$ cat src/rtl/sm_divrem.sv
// Sequential signed-magnitude divider: restoring division on the magnitudes, one quotient
// bit per cycle, then a single fix-up cycle for signs and the optional floored correction.
module sm_divrem #(
  parameter int unsigned WIDTH = 3
) (
  input  logic             clk,
  input  logic             rst,
  input  logic             start,
  input  logic             mode,
  input  logic [WIDTH-1:0] numerator,
  input  logic [WIDTH-1:0] denominator,
  output logic             busy,
  output logic             done,
  output logic [WIDTH-1:0] quotient,
  output logic [WIDTH-1:0] remainder,
  output logic             divbyzero,
  output logic             zero
);

  localparam int unsigned M    = WIDTH - 1;
  localparam int unsigned CntW = $clog2(WIDTH);

  typedef enum logic [1:0] {StIdle, StDiv, StFix, StDone} state_e;

  state_e            state_q, state_d;
  logic [CntW-1:0]   cnt_q, cnt_d;
  logic [M-1:0]      num_q, num_d;
  logic [M-1:0]      den_q, den_d;
  logic [M-1:0]      rem_q, rem_d;
  logic [M-1:0]      quo_q, quo_d;
  logic              nsign_q, nsign_d;
  logic              dsign_q, dsign_d;
  logic              mode_q, mode_d;
  logic              busy_q, busy_d;
  logic              done_q, done_d;
  logic [WIDTH-1:0]  quotient_q, quotient_d;
  logic [WIDTH-1:0]  remainder_q, remainder_d;
  logic              divbyzero_q, divbyzero_d;
  logic              zero_q, zero_d;

  logic [M:0]   trial, diff;
  logic         fits, sdiff, corr;
  logic [M-1:0] qmag, rmag;

  always_comb begin
    // Restoring step: bring down the next numerator bit and subtract when the divisor fits.
    trial = {rem_q, num_q[M-1]};
    diff  = trial - {1'b0, den_q};
    fits  = trial >= {1'b0, den_q};
    sdiff = nsign_q ^ dsign_q;
    corr  = mode_q & sdiff & (rem_q != '0);
    qmag  = quo_q + M'(corr);
    rmag  = corr ? (den_q - rem_q) : rem_q;

    state_d     = state_q;
    cnt_d       = cnt_q;
    num_d       = num_q;
    den_d       = den_q;
    rem_d       = rem_q;
    quo_d       = quo_q;
    nsign_d     = nsign_q;
    dsign_d     = dsign_q;
    mode_d      = mode_q;
    done_d      = 1'b0;
    quotient_d  = quotient_q;
    remainder_d = remainder_q;
    divbyzero_d = divbyzero_q;
    zero_d      = zero_q;

    unique case (state_q)
      StIdle: begin
        if (start) begin
          nsign_d = numerator[M];
          dsign_d = denominator[M];
          num_d   = numerator[M-1:0];
          den_d   = denominator[M-1:0];
          mode_d  = mode;
          rem_d   = '0;
          quo_d   = '0;
          cnt_d   = '0;
          if (denominator[M-1:0] == '0) begin
            state_d     = StDone;
            done_d      = 1'b1;
            quotient_d  = '0;
            remainder_d = '0;
            divbyzero_d = 1'b1;
            zero_d      = 1'b1;
          end else begin
            state_d = StDiv;
          end
        end
      end
      StDiv: begin
        rem_d = fits ? diff[M-1:0] : trial[M-1:0];
        quo_d = {quo_q[M-2:0], fits};
        num_d = {num_q[M-2:0], 1'b0};
        cnt_d = cnt_q + CntW'(1);
        if (cnt_q == CntW'(M - 1)) begin
          state_d = StFix;
        end
      end
      StFix: begin
        state_d     = StDone;
        done_d      = 1'b1;
        // Zero magnitudes always carry a positive sign.
        quotient_d  = {sdiff & (qmag != '0), qmag};
        remainder_d = {(mode_q ? dsign_q : nsign_q) & (rmag != '0), rmag};
        divbyzero_d = 1'b0;
        zero_d      = (rmag == '0);
      end
      StDone: begin
        state_d = StIdle;
      end
      default: state_d = StIdle;
    endcase

    busy_d = (state_d != StIdle);
  end

  always_ff @(posedge clk or posedge rst) begin
    if (rst) begin
      state_q     <= StIdle;
      cnt_q       <= '0;
      num_q       <= '0;
      den_q       <= '0;
      rem_q       <= '0;
      quo_q       <= '0;
      nsign_q     <= 1'b0;
      dsign_q     <= 1'b0;
      mode_q      <= 1'b0;
      busy_q      <= 1'b0;
      done_q      <= 1'b0;
      quotient_q  <= '0;
      remainder_q <= '0;
      divbyzero_q <= 1'b0;
      zero_q      <= 1'b0;
    end else begin
      state_q     <= state_d;
      cnt_q       <= cnt_d;
      num_q       <= num_d;
      den_q       <= den_d;
      rem_q       <= rem_d;
      quo_q       <= quo_d;
      nsign_q     <= nsign_d;
      dsign_q     <= dsign_d;
      mode_q      <= mode_d;
      busy_q      <= busy_d;
      done_q      <= done_d;
      quotient_q  <= quotient_d;
      remainder_q <= remainder_d;
      divbyzero_q <= divbyzero_d;
      zero_q      <= zero_d;
    end
  end

  assign busy      = busy_q;
  assign done      = done_q;
  assign quotient  = quotient_q;
  assign remainder = remainder_q;
  assign divbyzero = divbyzero_q;
  assign zero      = zero_q;

endmodule
$ cat config.mk
export PLATFORM = asap7
export DESIGN_NAME = sm_divrem
export DESIGN_NICKNAME = d
export VERILOG_FILES = /design/src/rtl/sm_divrem.sv
export SDC_FILE = /design/constraint.sdc
export NUM_CORES = 1
export LEC_CHECK = 0
export ABC_AREA = 1
export BUFFER_PORTS_ARGS = -buffer_cell BUFx2_ASAP7_75t_R
export CAP_MARGIN = 20
export CORE_ASPECT_RATIO = 0.75
export CORE_UTILIZATION = 44
export CORNER = TC
export DETAILED_ROUTE_END_ITERATION = 8
export HOLD_SLACK_MARGIN = 2.0
export PLACE_DENSITY = 0.67
export SLEW_MARGIN = 20
export SYNTH_ARGS = -nofsm -noshare
export SYNTH_HDL_FRONTEND = slang
export SYNTH_SLANG_ARGS = --single-unit
$ cat constraint.sdc
# times in ps, capacitances in fF
create_clock -name clk -period 209 [get_ports clk]
set_input_delay 62.7 -clock clk [delete_from_list [all_inputs] [get_ports clk]]
set_output_delay 62.7 -clock clk [all_outputs]
set_load 1 [all_outputs]
==> results.toml, run 1 <==
[clocking]
hold_buffers = 0
clk_pin_slew_ps = 42
htree_num_levels = 1
clock_latency_ps = 50
clock_sinks = 25
cts_tree = "built"
cts_inserted_buffers = 3
clockBufferDepth = 2
clockRootBuffer = "BUFx2"

[worst_setup_path]
cp_cell_sequence = "BUFx6f, XNOR2x1, OAI21x1, NAND2x2, AND2x2, OAI21x1, NAND2x2"
crit_arrival_ps = 266
crit_fanout = 4
path_buf_inv = 1
max_stage_delay_ps = 73
end_kind = "register"
start_kind = "register"
critPathSlowestCell = "DFFASRHQNx1"
crit_cells = 7
crit_family = "flip-flops"
rr_worst_depth = 7
path_class = "reg2reg"
worstPathRequired_ps = 247

[final_layout]
num-nets-final = 231
areaGrowthSynthToFinish_pct = 37.7
drive_above_1_share_pct = 41.8
diodes = 0
final_area_um2 = 27.7

[global_routing]
grt_first_pass_wirelength_um = 607
grt_max_degree = 26
overflow = 0
first_global_vias = 1365
track_usage_pct = 6.15

[timing]
hold_slack_ps = 24.0
setup_viol = 19
slew_headroom_pct = 75.6
rsz0062_at_grt = "yes"
fin_ws_ps = -18.7
fin_crit_ps = 228
post-route-period-util_pct = 109
fmax_ghz = 4.39
fin_setup_tns_ps = -91.8
worst-slew-pin-transition_ps = 78.1
clock-skew-final_ps = 4.44
hold_viol = 0
slew_viol_final = 0

[drt]
wl_per_cell_um = 1.34
m4_length_um = 26
num_vias = 1419
drt_iter0_drc = 60
dr.pass1.iters = 2
routed_via_density = 5.42
m3WireLength_um = 172
wl_um = 350
drt-m2-wl_um = 140
drc = 0
ant_nets = 0

[logic_synthesis]
yosys_warnings = 1
synth_top_area_share_pct = 47.1
yosys.area.top_type = "DFFASRHQNx1"
yosysSeqAreaShare_pct = 47.1
syn-cell-area_um2 = 20.1
ys_types = 31
synth.avg_cell_area_um2 = 0.148
synth_seq_cells = 25
synth_area_leaders = "DFFASRHQNx1 (47%), OAI21x1 (6.4%), AO21x1 (4.8%)"
synthCells = 136

[run_status]
status = "finished with violations"
failed_checks = "negative setup slack"

[floorplan]
die_h_um = 7.86
rows = 21
core_um2 = 44.1
io_pins = 20
die_area_um2 = 77.1
initial_core_util_pct = 45.7
die_x_um = 9.81

[power]
power_density_nw_per_um2 = 34800
p_total_mw = 0.964
ir_worst_vdd_v = 0.0103
p_leak_nw = 20.5

[job]
drv_cap = 0

[min_path]
hold_path_class = "in2reg"
hold_depth = 2

[placed_design]
finalWeightedCongestion = 0.481
io_buffer_count = 19
hpwl_um = 261
place_area_um2 = 25.5
==> layer usage <==
metal / vias up / global-route usage (%) / share of wire (%)
M2: 771 / 13.7 / 40
M5: 0 / 1.40 / 2.9
M6: 0 / 0 / 0
M3: 64 / 12.6 / 49
M1: 574 / - / -
M7: - / 0 / 0
M4: 10 / 2.19 / 7.4
==> metrics by stage <==
stage,setup WS [ps],std cells,utilization (%)
2_1_floorplan,-13.6,160,-
3_3_place_gp,-14.7,240,57.8
3_5_place_dp,-20.1,240,57.8
4_1_cts,-16.7,259,62.1
5_1_grt,-24.2,262,62.9
6_report,-18.7,262,62.9
==> path summary, 6_finish.rpt <==
path                       slack [ps]           to         start
max                               -19     rem_q[0]      rem_q[0]
max in group asynchronous         147     num_q[1]           rst
min reg2reg                        58     cnt_q[1]      cnt_q[1]
min                                24      nsign_q  numerator[2]
min in group asynchronous          34  quotient[2]           rst
max reg2reg                       -19     rem_q[0]      rem_q[0]
==> final cells by class <==
class / count / area (µm²)
tap: 42 / 1.22
multi-input combinational: 80 / 9.05
clock buffer: 4 / 0.292
fill: 243 / 16.4
tie: 25 / 1.09
inverter: 28 / 1.40
sequential: 25 / 9.48
timing repair buffer: 58 / 5.18
==> flip-flops by register name, indices dropped and copies added (netlist names) <==
signal     cells
busy           1
zero           1
cnt_q          2
num_q          2
rem_q          2
done           1
divbyzero      1
state_q        2
mode_q         1
quotient       3
nsign_q        1
dsign_q        1
den_q          2
quo_q          2
remainder      3
==> synth_stat cells <==
cell / count
BUFx6f: 1
TIEHIx1: 1
AO21x1: 11
OR3x1: 2
AOI21x1: 6
NAND2x2: 3
INVx3: 2
OAI21x1: 11
AO32x1: 2
AO22x1: 1
NOR2x2: 3
OAI22x1: 1
INVx1: 22
AO22x2: 2
XOR2x2: 5
OR3x2: 1
BUFx2: 1
OR4x1: 1
INVx4: 2
NOR2x1: 7
AND2x4: 3
INVx2: 2
NAND2x1: 8
AND2x2: 2
NAND3x1: 2
XNOR2x1: 1
OA21x2: 3
OA211x2: 1
AND3x1: 3
BUFx3: 1
DFFASRHQNx1: 25
==> cells in the final DEF (no fill, tap or decap), types with 2 or more instances in the layout <==
cell,count
AND2x2,2
INVx4,2
INVx2,2
INVx1,22
AO22x2,2
NOR2x1,7
AO32x1,2
BUFx6f,4
AOI21x1,6
BUFx2,13
AND3x1,3
NOR2x2,3
XOR2x2,5
OAI21x1,11
DFFASRHQNx1,25
NAND2x1,8
NAND2x2,3
AO21x1,11
OR3x1,2
BUFx3,45
TIEHIx1,25
OA21x2,3
INVx3,2
AND2x4,4
NAND3x1,2
==> timing repair <==
action	4_1_cts	5_1_grt
pin swaps	10	10
gates cloned	1	0
setup buffers	15	5
gates resized for setup	9	3
setup endpoints to repair	22	23
==> power breakdown <==
part	switching (mW)	internal, mW	leakage (nW)	total [mW]
combinational	0.295	0.341	16.1	0.636
sequential	0.0439	0.222	4.16	0.266
clock	0.0425	0.0196	0.273	0.0621
total	0.381	0.582	20.5	0.964
==> cells by family after synthesis <==
kind of cell | Yosys count | synth area share (%)
simple gates | 35 | 18.7
xor+xnor | 6 | 4.85
compound gates | 38 | 20.7
flops | 25 | 47.1
other cells | 1 | 0.217
buf+inv | 31 | 8.47
==> worst reg2reg max path: cells and delay by family (launching register included) <==
family	cells	stage delay [ps]
compound gates	2	37
xor+xnor	1	26
simple gates	3	55
buf+inv	1	25
flops	1	73
(Power assumes the default switching activity.)
==> run 2: changes to the inputs <==
--- a/config.mk
+++ b/config.mk
@@ -13,7 +13,7 @@
 export CORNER = TC
 export DETAILED_ROUTE_END_ITERATION = 8
 export HOLD_SLACK_MARGIN = 2.0
-export PLACE_DENSITY = 0.67
+export PLACE_DENSITY = 0.65
 export SLEW_MARGIN = 20
 export SYNTH_ARGS = -nofsm -noshare
 export SYNTH_HDL_FRONTEND = slang
==> constraint.sdc (replaced) <==
# times in ps, capacitances in fF
create_clock -name clk -period 210 [get_ports clk]
set_input_delay 21 -clock clk [delete_from_list [all_inputs] [get_ports clk]]
set_output_delay 21 -clock clk [all_outputs]
set_load 1 [all_outputs]
==> results.toml, run 2 (synthesis results as in run 1) <==
[global_routing]
overflow = 0
grt_max_degree = 26
first_global_vias = 1380
track_usage_pct = 6.38
grt_first_pass_wirelength_um = 621

[final_layout]
diodes = 0
drive_above_1_share_pct = 42.9
final_area_um2 = 27.9
multi_input_area_um2 = 9.11
layout_common_cells = "BUFx2 (36), DFFASRHQNx1 (25), TIEHIx1 (25), BUFx3 (24), INVx1 (22)"
areaGrowthSynthToFinish_pct = 38.7
num-nets-final = 235
fillers = 245
layout_commonest_cell = "BUFx2"
seq_area_um2 = 9.48

[worst_setup_path]
crit_fanout = 4
crit_family = "flip-flops"
path_class = "reg2reg"
path_buf_inv = 2
cp_cell_sequence = "BUFx6f, XNOR2x1, OAI21x1, NAND2x2, BUFx6f, OAI21x1, OAI22x1"
critPathSlowestCell = "DFFASRHQNx1"
max_stage_delay_ps = 80
end_kind = "register"
worstPathRequired_ps = 245
start_kind = "register"
crit_arrival_ps = 269

[timing]
hold_viol = 0
post-route-period-util_pct = 111
slew_viol_final = 0
fin_ws_ps = -23.8
slew_headroom_pct = 75.8
setup_viol = 11
fin_setup_tns_ps = -143
fmax_ghz = 4.28
worst-slew-pin-transition_ps = 77.3
clock-skew-final_ps = 5.54
rsz0062_at_grt = "yes"
fin_crit_ps = 234

[floorplan]
rows = 21
io_pins = 20
die_area_um2 = 77.1
die_h_um = 7.86
initial_core_util_pct = 45.7
core_um2 = 44.1
die_x_um = 9.81

[placed_design]
place_area_um2 = 25.4
hpwl_um = 277
finalWeightedCongestion = 0.483
io_buffer_count = 19

[run_status]
status = "finished with violations"
failed_checks = "negative setup slack"

[drt]
drc = 0
dr.pass1.iters = 3
drt_iter0_drc = 21
routed_via_density = 5.41
wl_per_cell_um = 1.38
ant_nets = 0
wl_um = 368
num_vias = 1438

[clocking]
cts_inserted_buffers = 3
clockRootBuffer = "BUFx2"
clock_sinks = 25
clockBufferDepth = 2
clk_pin_slew_ps = 40
clock_latency_ps = 51
htree_num_levels = 1
cts_tree = "built"

[power]
p_comb_share_pct = 65.6
clkPwrFrac_pct = 6.5
ir_worst_vdd_v = 0.00980
switchingPower_mw = 0.385
switching_share_pct = 40.2
power_density_nw_per_um2 = 34300
p_int_mw = 0.573
power_frac_seq_pct = 28.0
p_leak_nw = 20.0

[job]
drv_cap = 0

[min_path]
hold_path_class = "in2reg"
-- run 2: cell types whose count changed in the layout (fill, tap and decap cells not counted) --
| cell | change |
|---|---|
| BUFx2 | +23 |
| BUFx3 | -21 |
| BUFx6f | +2 |
| AND2x2 | -1 |
| AND2x4 | +1 |
| INVx3 | -1 |
| INVx4 | +1 |
-- run 2: tightest hold or removal path, stage by stage --
cell and delay (ps):
BUFx2 18, INVx1 11, AO21x1 20, OAI21x1 9
-- run 2: final timing paths --
check,from,endpoint,slack [ps],cells after the start
setup / recovery,rem_q[0],rem_q[1],-24,7
setup reg to reg,rem_q[0],rem_q[1],-24,7
hold reg to reg,divbyzero,divbyzero,56,1
hold / removal,start,state_q[0],8,4
max in group asynchronous,rst,den_q[1],173,4
min in group asynchronous,rst,done,8,4
-- run 2: repair_timing --
action | CTS | global route
resized for setup | 2 | 2
pin swaps | 11 | 10
cloned | 1 | 0
hold buffers | 12 | 1
setup endpoints to repair | 13 | 12
endpoints found under the hold margin | 31 | 1
setup buffers | 7 | 2
-- run 2: power groups by stage --
stage	clock, mW	combinational, mW	sequential, mW
floorplan	0	0.408	0.277
CTS	0.0620	0.602	0.268
global placement	0	0.539	0.278
finish	0.0618	0.628	0.268
detailed placement	0	0.547	0.281
global route	0.0653	0.656	0.273
-- run 2: layer usage --
metal	track usage, %	wire length (µm)	vias to the layer above
M7	0	0	-
M6	0	0	0
M5	1.80	11	0
M4	2.55	28	13
M3	13.3	184	62
M2	13.5	144	781
M1	-	-	582
-- run 2: layout make-up --
| cell class | count | area share [%] |
|---|---|---|
| clock buffer | 4 | 1.04 |
| inverter | 28 | 5.07 |
| tie | 25 | 3.92 |
| tap | 42 | 4.39 |
| timing repair buffer | 62 | 19.0 |
| multi-input combinational | 80 | 32.6 |
| sequential | 25 | 33.9 |
-- run 2: through the flow --
step	setup WS, ps	cells	total power [mW]	hold slack, ps	util [%]
3_5_place_dp	-20.0	239	0.828	46.1	57.6
4_1_cts	-25.3	263	0.932	3.53	62.5
6_report	-23.8	266	0.958	8.01	63.3
3_3_place_gp	-13.8	239	0.817	45.6	57.6
5_1_grt	-32.4	266	0.994	6.33	63.3
2_1_floorplan	-12.6	160	0.685	28.9	-
==> run 3: changes to the inputs <==
==> constraint.sdc (replaced) <==
# times in ps, capacitances in fF
create_clock -name clk -period 230 [get_ports clk]
set_input_delay 23 -clock clk [delete_from_list [all_inputs] [get_ports clk]]
set_output_delay 23 -clock clk [all_outputs]
set_load 1 [all_outputs]
==> results.toml, run 3 (synthesis results as in run 1) <==
[clocking]
clock_sinks = 25
cts_inserted_buffers = 3
clockBufferDepth = 2
clk_pin_slew_ps = 42
clockRootBuffer = "BUFx2"
htree_num_levels = 1
cts_tree = "built"
clock_latency_ps = 51

[placed_design]
dpl.cell_count = 230
hpwl_um = 262
io_buffer_count = 19
dp_slack_ps = -3.72
finalWeightedCongestion = 0.498

[final_layout]
instances_no_fill = 251
diodes = 0
areaGrowthSynthToFinish_pct = 30.1
num-nets-final = 220
drive_above_1_share_pct = 38.8
layout_common_cells = "BUFx2 (36), DFFASRHQNx1 (25), TIEHIx1 (25), INVx1 (22), BUFx3 (15)"
layout_commonest_cell = "BUFx2"

[drt]
drt_iter0_drc = 15
wl_um = 344
routed_via_density = 5.56
dr.pass1.iters = 2
ant_nets = 0
drc = 0
wl_per_cell_um = 1.37
num_vias = 1396

[floorplan]
core_um2 = 44.1
die_x_um = 9.81
initial_core_util_pct = 45.7
rows = 21
die_h_um = 7.86
die_area_um2 = 77.1
io_pins = 20

[timing]
slew_viol_final = 0
fin_ws_ps = -2.84
hold_viol = 0
slew_headroom_pct = 75.7
hold_slack_ps = 3.44
fmax_ghz = 4.29
rsz0062_at_grt = "yes"
post-route-period-util_pct = 101
worst-slew-pin-transition_ps = 77.6
setup_viol = 2
clock-skew-final_ps = 5.09
fin_crit_ps = 233

[worst_setup_path]
end_kind = "register"
start_kind = "register"
critPathSlowestCell = "DFFASRHQNx1"
path_buf_inv = 2
path_class = "reg2reg"
cp_cell_sequence = "BUFx6f, INVx3, NAND2x1, XOR2x2, OAI21x1, AOI21x1, AND2x4"
worstPathRequired_ps = 266
max_stage_delay_ps = 83
crit_arrival_ps = 268
crit_family = "flip-flops"
crit_fanout = 3

[power]
ir_worst_vdd_v = 0.00870
p_leak_nw = 17.3
power_density_nw_per_um2 = 30200

[global_routing]
overflow = 0
track_usage_pct = 5.89
grt_max_degree = 26
grt_first_pass_wirelength_um = 586
first_global_vias = 1345

[job]
drv_cap = 0

[run_status]
status = "finished with violations"
failed_checks = "negative setup slack"

[min_path]
hold_path_class = "in2reg"
==> run 3: what timing repair did <==
action | 4_1_cts | 5_1_grt
pin swaps | 6 | 4
hold buffers | 10 | 3
endpoints found under the setup margin | 4 | 4
gates resized for setup | 1 | 0
hold endpoints to repair | 32 | 3
setup buffers | 1 | 3
==> run 3: path summary, 6_finish.rpt <==
path	slack (ps)	cells past startpoint	startpoint	endpoint
hold / removal	3	3	denominator[0]	den_q[0]
min in group asynchronous	13	4	rst	quotient[0]
hold reg to reg	56	1	divbyzero	divbyzero
setup / recovery	-3	7	rem_q[0]	zero
setup reg to reg	-3	7	rem_q[0]	zero
max in group asynchronous	190	4	rst	state_q[0]
==> run 3: cell type report <==
class / instances / area, µm²
well taps: 42 / 1.22
multi-input cells: 79 / 8.91
flip-flops and latches: 25 / 9.48
tie cells: 25 / 1.09
inverters: 28 / 1.41
repair buffers: 48 / 3.79
fillers: 249 / 17.9
clock buffers: 4 / 0.292
==> run 3: tightest hold or removal path, delay by kind of cell <==
family,cells,cell delay (ps)
buffers and inverters,2,33
AOI/OAI and AO/OA,1,20
==> run 3: through the flow <==
| stage | setup TNS, ps | cell area [µm²] | power (mW) | utilization, % |
|---|---|---|---|---|
| finish | -3.55 | 26.2 | 0.790 | 59.4 |
| global route | -18.9 | 26.2 | 0.821 | 59.4 |
| CTS | -2.75 | 25.7 | 0.777 | 58.3 |
| detailed placement | -6.66 | 24.5 | 0.714 | 55.7 |
| global placement | 0 | 24.5 | 0.705 | 55.7 |
| floorplan | 0 | 21.2 | 0.625 | - |
==> run 3: metal layers <==
metal | track usage (%) | up-vias | routed length, µm
M2 | 12.7 | 783 | 145
M6 | 0 | 0 | 0
M7 | 0 | - | 0
M3 | 12.2 | 49 | 164
M1 | - | 552 | -
M5 | 1.57 | 0 | 10
M4 | 2.24 | 12 | 22
==> run 3: report_power, final <==
part           total [mW]  internal, mW  switching [mW]
combinational       0.481         0.239           0.242
sequential          0.253         0.201          0.0520
clock              0.0557        0.0178          0.0379
